### src/rtl/dff_pkg.sv
// Shared definitions for the word-wide D flip-flop register used across the FIR datapath.
package dff_pkg;

   localparam int DFF_WIDTH_DEFAULT = 32;

   typedef logic [DFF_WIDTH_DEFAULT-1:0] dff_word_t;

   localparam dff_word_t DFF_RST_VAL_DEFAULT = '0;

endpackage : dff_pkg

### src/rtl/dff_bit.sv
// Single-bit flop with synchronous active-low reset and a per-instance reset value.
module dff_bit #(
   parameter logic RST_VAL = 1'b0
) (
   input  logic clk,
   input  logic reset,
   input  logic d,
   output logic q
);

   // Reset has priority over d and is only seen at the rising edge.
   always_ff @(posedge clk) begin
      if (!reset) begin
         q <= RST_VAL;
      end else begin
         q <= d;
      end
   end

endmodule : dff_bit

### src/rtl/dff_32bit.sv
// WIDTH-bit register built from dff_bit flops; optional even-parity flop via DFF_32BIT_PARITY_EN.
module dff_32bit
   import dff_pkg::*;
#(
   parameter int               WIDTH   = DFF_WIDTH_DEFAULT,
   parameter logic [WIDTH-1:0] RST_VAL = WIDTH'(DFF_RST_VAL_DEFAULT)
) (
   input  logic             clk,
   input  logic             reset,
   input  logic [WIDTH-1:0] d,
`ifdef DFF_32BIT_PARITY_EN
   output logic             q_par,
`endif
   output logic [WIDTH-1:0] q
);

   for (genvar i = 0; i < WIDTH; i++) begin : g_bit
      dff_bit #(
         .RST_VAL (RST_VAL[i])
      ) u_bit (
         .clk   (clk),
         .reset (reset),
         .d     (d[i]),
         .q     (q[i])
      );
   end

`ifdef DFF_32BIT_PARITY_EN
   // Loaded from ^d on the same edges as q, so q_par tracks ^q without a path from q.
   dff_bit #(
      .RST_VAL (^RST_VAL)
   ) u_par (
      .clk   (clk),
      .reset (reset),
      .d     (^d),
      .q     (q_par)
   );
`endif

endmodule : dff_32bit

### config.mk
export PLATFORM = asap7
export DESIGN_NAME = dff_32bit
export DESIGN_NICKNAME = d
export VERILOG_FILES = /design/src/rtl/dff_pkg.sv /design/src/rtl/dff_bit.sv /design/src/rtl/dff_32bit.sv
export SDC_FILE = /design/constraint.sdc
export NUM_CORES = 1
export LEC_CHECK = 0
export ABC_CLOCK_PERIOD_IN_PS = 80
export CORE_ASPECT_RATIO = 1.2
export CORE_MARGIN = 1
export CORE_UTILIZATION = 45
export CORNER = BC
export CTS_BUF_LIST = BUFx4_ASAP7_75t_R
export DETAILED_ROUTE_END_ITERATION = 16
export DONT_BUFFER_PORTS = 1
export HOLD_SLACK_MARGIN = 8.0
export SETUP_SLACK_MARGIN = 10.0
export SYNTH_ARGS = -nofsm -noshare
export SYNTH_HDL_FRONTEND = slang
export SYNTH_SLANG_ARGS = --single-unit
### constraint.sdc
# times in ps, capacitances in fF
create_clock -name clk -period 80 [get_ports clk]
set_input_delay 4 -clock clk [delete_from_list [all_inputs] [get_ports clk]]
set_output_delay 4 -clock clk [all_outputs]
set_load 2 [all_outputs]
==> impl_metrics.env <==
export IMPL_status="finished with violations"
export IMPL_failed_checks="setup timing"
export IMPL_start_kind="register"
export IMPL_avgSynthCellArea_sq_um=0.124
export IMPL_crit_arrival_ps=90
export IMPL_htree_levels=2
export IMPL_fin_ws_ps=-13.8
export IMPL_drt_iter0_markers=8
export IMPL_ant_nets=0
export IMPL_syn_instance_count=131
export IMPL_n_antenna_cell=0
export IMPL_start_util=0.461
export IMPL_track_usage=0.0627
export IMPL_cts_tree="done"
export IMPL_dp_hpwl_um=176
export IMPL_top_register="g_bit.u_bit.q"
export IMPL_fp_coreArea_sq_um=35.3
export IMPL_cts_reportedPaths_clkPinSlew_ps=15
export IMPL_first_pass_iters=3
export IMPL_cp_end_kind="output pin"
export IMPL_timing_final_crit_period_ps=93.8
export IMPL_ios=66
export IMPL_vias=1182
export IMPL_cpMaxStageDelayCell="DFFHQNx1"
export IMPL_areaGrowthSynthToFinish_pct=54.2
export IMPL_avgRoutedWirePerCell_um=1.18
export IMPL_clock_tree_buffer_depth=2
export IMPL_power_density_nw_per_um2=49900
export IMPL_fillCellCount=182
export IMPL_grt_pass1_vias=1212
export IMPL_rsz0062_at_grt="true"
export IMPL_setup_viol=32
export IMPL_period_share=1.17
export IMPL_cp_max_fo=1
export IMPL_slew_violations=0
export IMPL_ir_drop_mv=23.8
export IMPL_drt_total_wl_um=331
export IMPL_hold_violations=0
export IMPL_cts_buffers=5
export IMPL_maxSlewHeadroom=0.766
export IMPL_die_w_um=7.49
export IMPL_dieArea_sq_um=64.4
export IMPL_root_buffer="BUFx4"
export IMPL_critPathMaxStageDelay_ps=39
export IMPL_grt_pass1_wl_um=491
export IMPL_yosysSeqAreaShare=0.572
export IMPL_seq_area_sq_um=9.33
export IMPL_path_buf_inv=1
export IMPL_reg_largest_list="g_bit.u_bit.q (32)"
export IMPL_dp_slack_ps=32.3
export IMPL_netlist_area_sq_um=16.3
export IMPL_synth_distinct_cells=5
export IMPL_synth_nets=165
export IMPL_drv_cap=0
export IMPL_rows=24
export IMPL_postCtsSetupRepairBufs=0
export IMPL_multi_input_area_sq_um=2.80
export IMPL_hold_path_class="input pin to register"
export IMPL_layout_commonest_cell="BUFx2"
export IMPL_final_cell_mix="BUFx2, AND2x2, DFFHQNx1"
export IMPL_cp_top_family="flip-flops"
export IMPL_max_freq_ghz=10.7
export IMPL_drc=0
export IMPL_io_buffers=0
export IMPL_ys_seq_elements=32
export IMPL_tightestPinTransition_ps=75.0
export IMPL_finalWeightedCongestion=0.495
export IMPL_grt_overflow=0
export IMPL_p_leak_nw=14.7
export IMPL_drive_gt1_frac=0.734
export IMPL_nets=266
export IMPL_die_h_um=8.59
export IMPL_crit_required_ps=76
export IMPL_path_cells="INVx2"
export IMPL_total_power_w=0.00125
export IMPL_crit_type="register to output pin"
export IMPL_synth_warnings=1
export IMPL_via_per_inst=4.21
export IMPL_clock_sinks=32
export IMPL_grt_max_degree=33
export IMPL_largest_register_ffs=32
cells in the mapped netlist, drive strengths merged:
cell type  instances  share of area
BUF               35           0.17
DFFHQN            32           0.57
AND2              32           0.17
INV               32          0.086
final cells by class:
cell class | count | share of cell area
clock inverter | 1 | 0.00232
tap | 48 | 0.0557
clock buffer | 7 | 0.0284
sequential | 32 | 0.371
timing repair buffer | 129 | 0.374
inverter | 32 | 0.0568
multi-input combinational | 32 | 0.111
stage by stage:
step / cell area (sq um) / util / setup TNS (ps) / std cells / hold WS [ps]
after CTS: 23.1 / 0.655 / -362 / 254 / -13.7
after global routing: 25.1 / 0.711 / -462 / 281 / 8.86
after floorplan: 16.3 / - / 0 / 131 / 6.15
after global placement: 14.9 / 0.422 / 0 / 144 / 6.23
after detailed placement: 14.9 / 0.422 / 0 / 144 / 6.30
final: 25.1 / 0.711 / -349 / 281 / 10.4
worst paths after layout:
path	startpoint	depth (start not counted)	slack, ps	endpoint
worst max-delay path	g_bit[20].u_bit.q	1	-14	q[20]
worst min-delay path	d[15]	5	10	g_bit[15].u_bit.q
logic make-up (layout without fill, tap and decap cells):
logic type / count (synthesis) / after routing / synth area share
buffers and inverters: 67 / 169 / 0.256
DFF: 32 / 32 / 0.572
and+or+nand+nor: 32 / 32 / 0.172
power breakdown:
group / internal, W / total [W] / switching [W]
combinational: 0.000138 / 0.000215 / 0.0000777
clock: 0.000212 / 0.000407 / 0.000195
sequential: 0.000623 / 0.000632 / 0.00000960
total: 0.000972 / 0.00125 / 0.000282
timing repair:
action	in CTS	in global routing
gates resized for setup	0	2
endpoints found under the setup margin	32	32
gates cloned	0	0
hold buffers	102	27
endpoints found under the hold margin	32	14
layer usage:
metal	GRT usage	routed length (um)
M2	0.0871	94
M3	0.126	169
M4	0.0373	29
M5	0.0584	38
M6	0	0
M7	0	0
No activity file was read; power rests on OpenSTA's default activity.
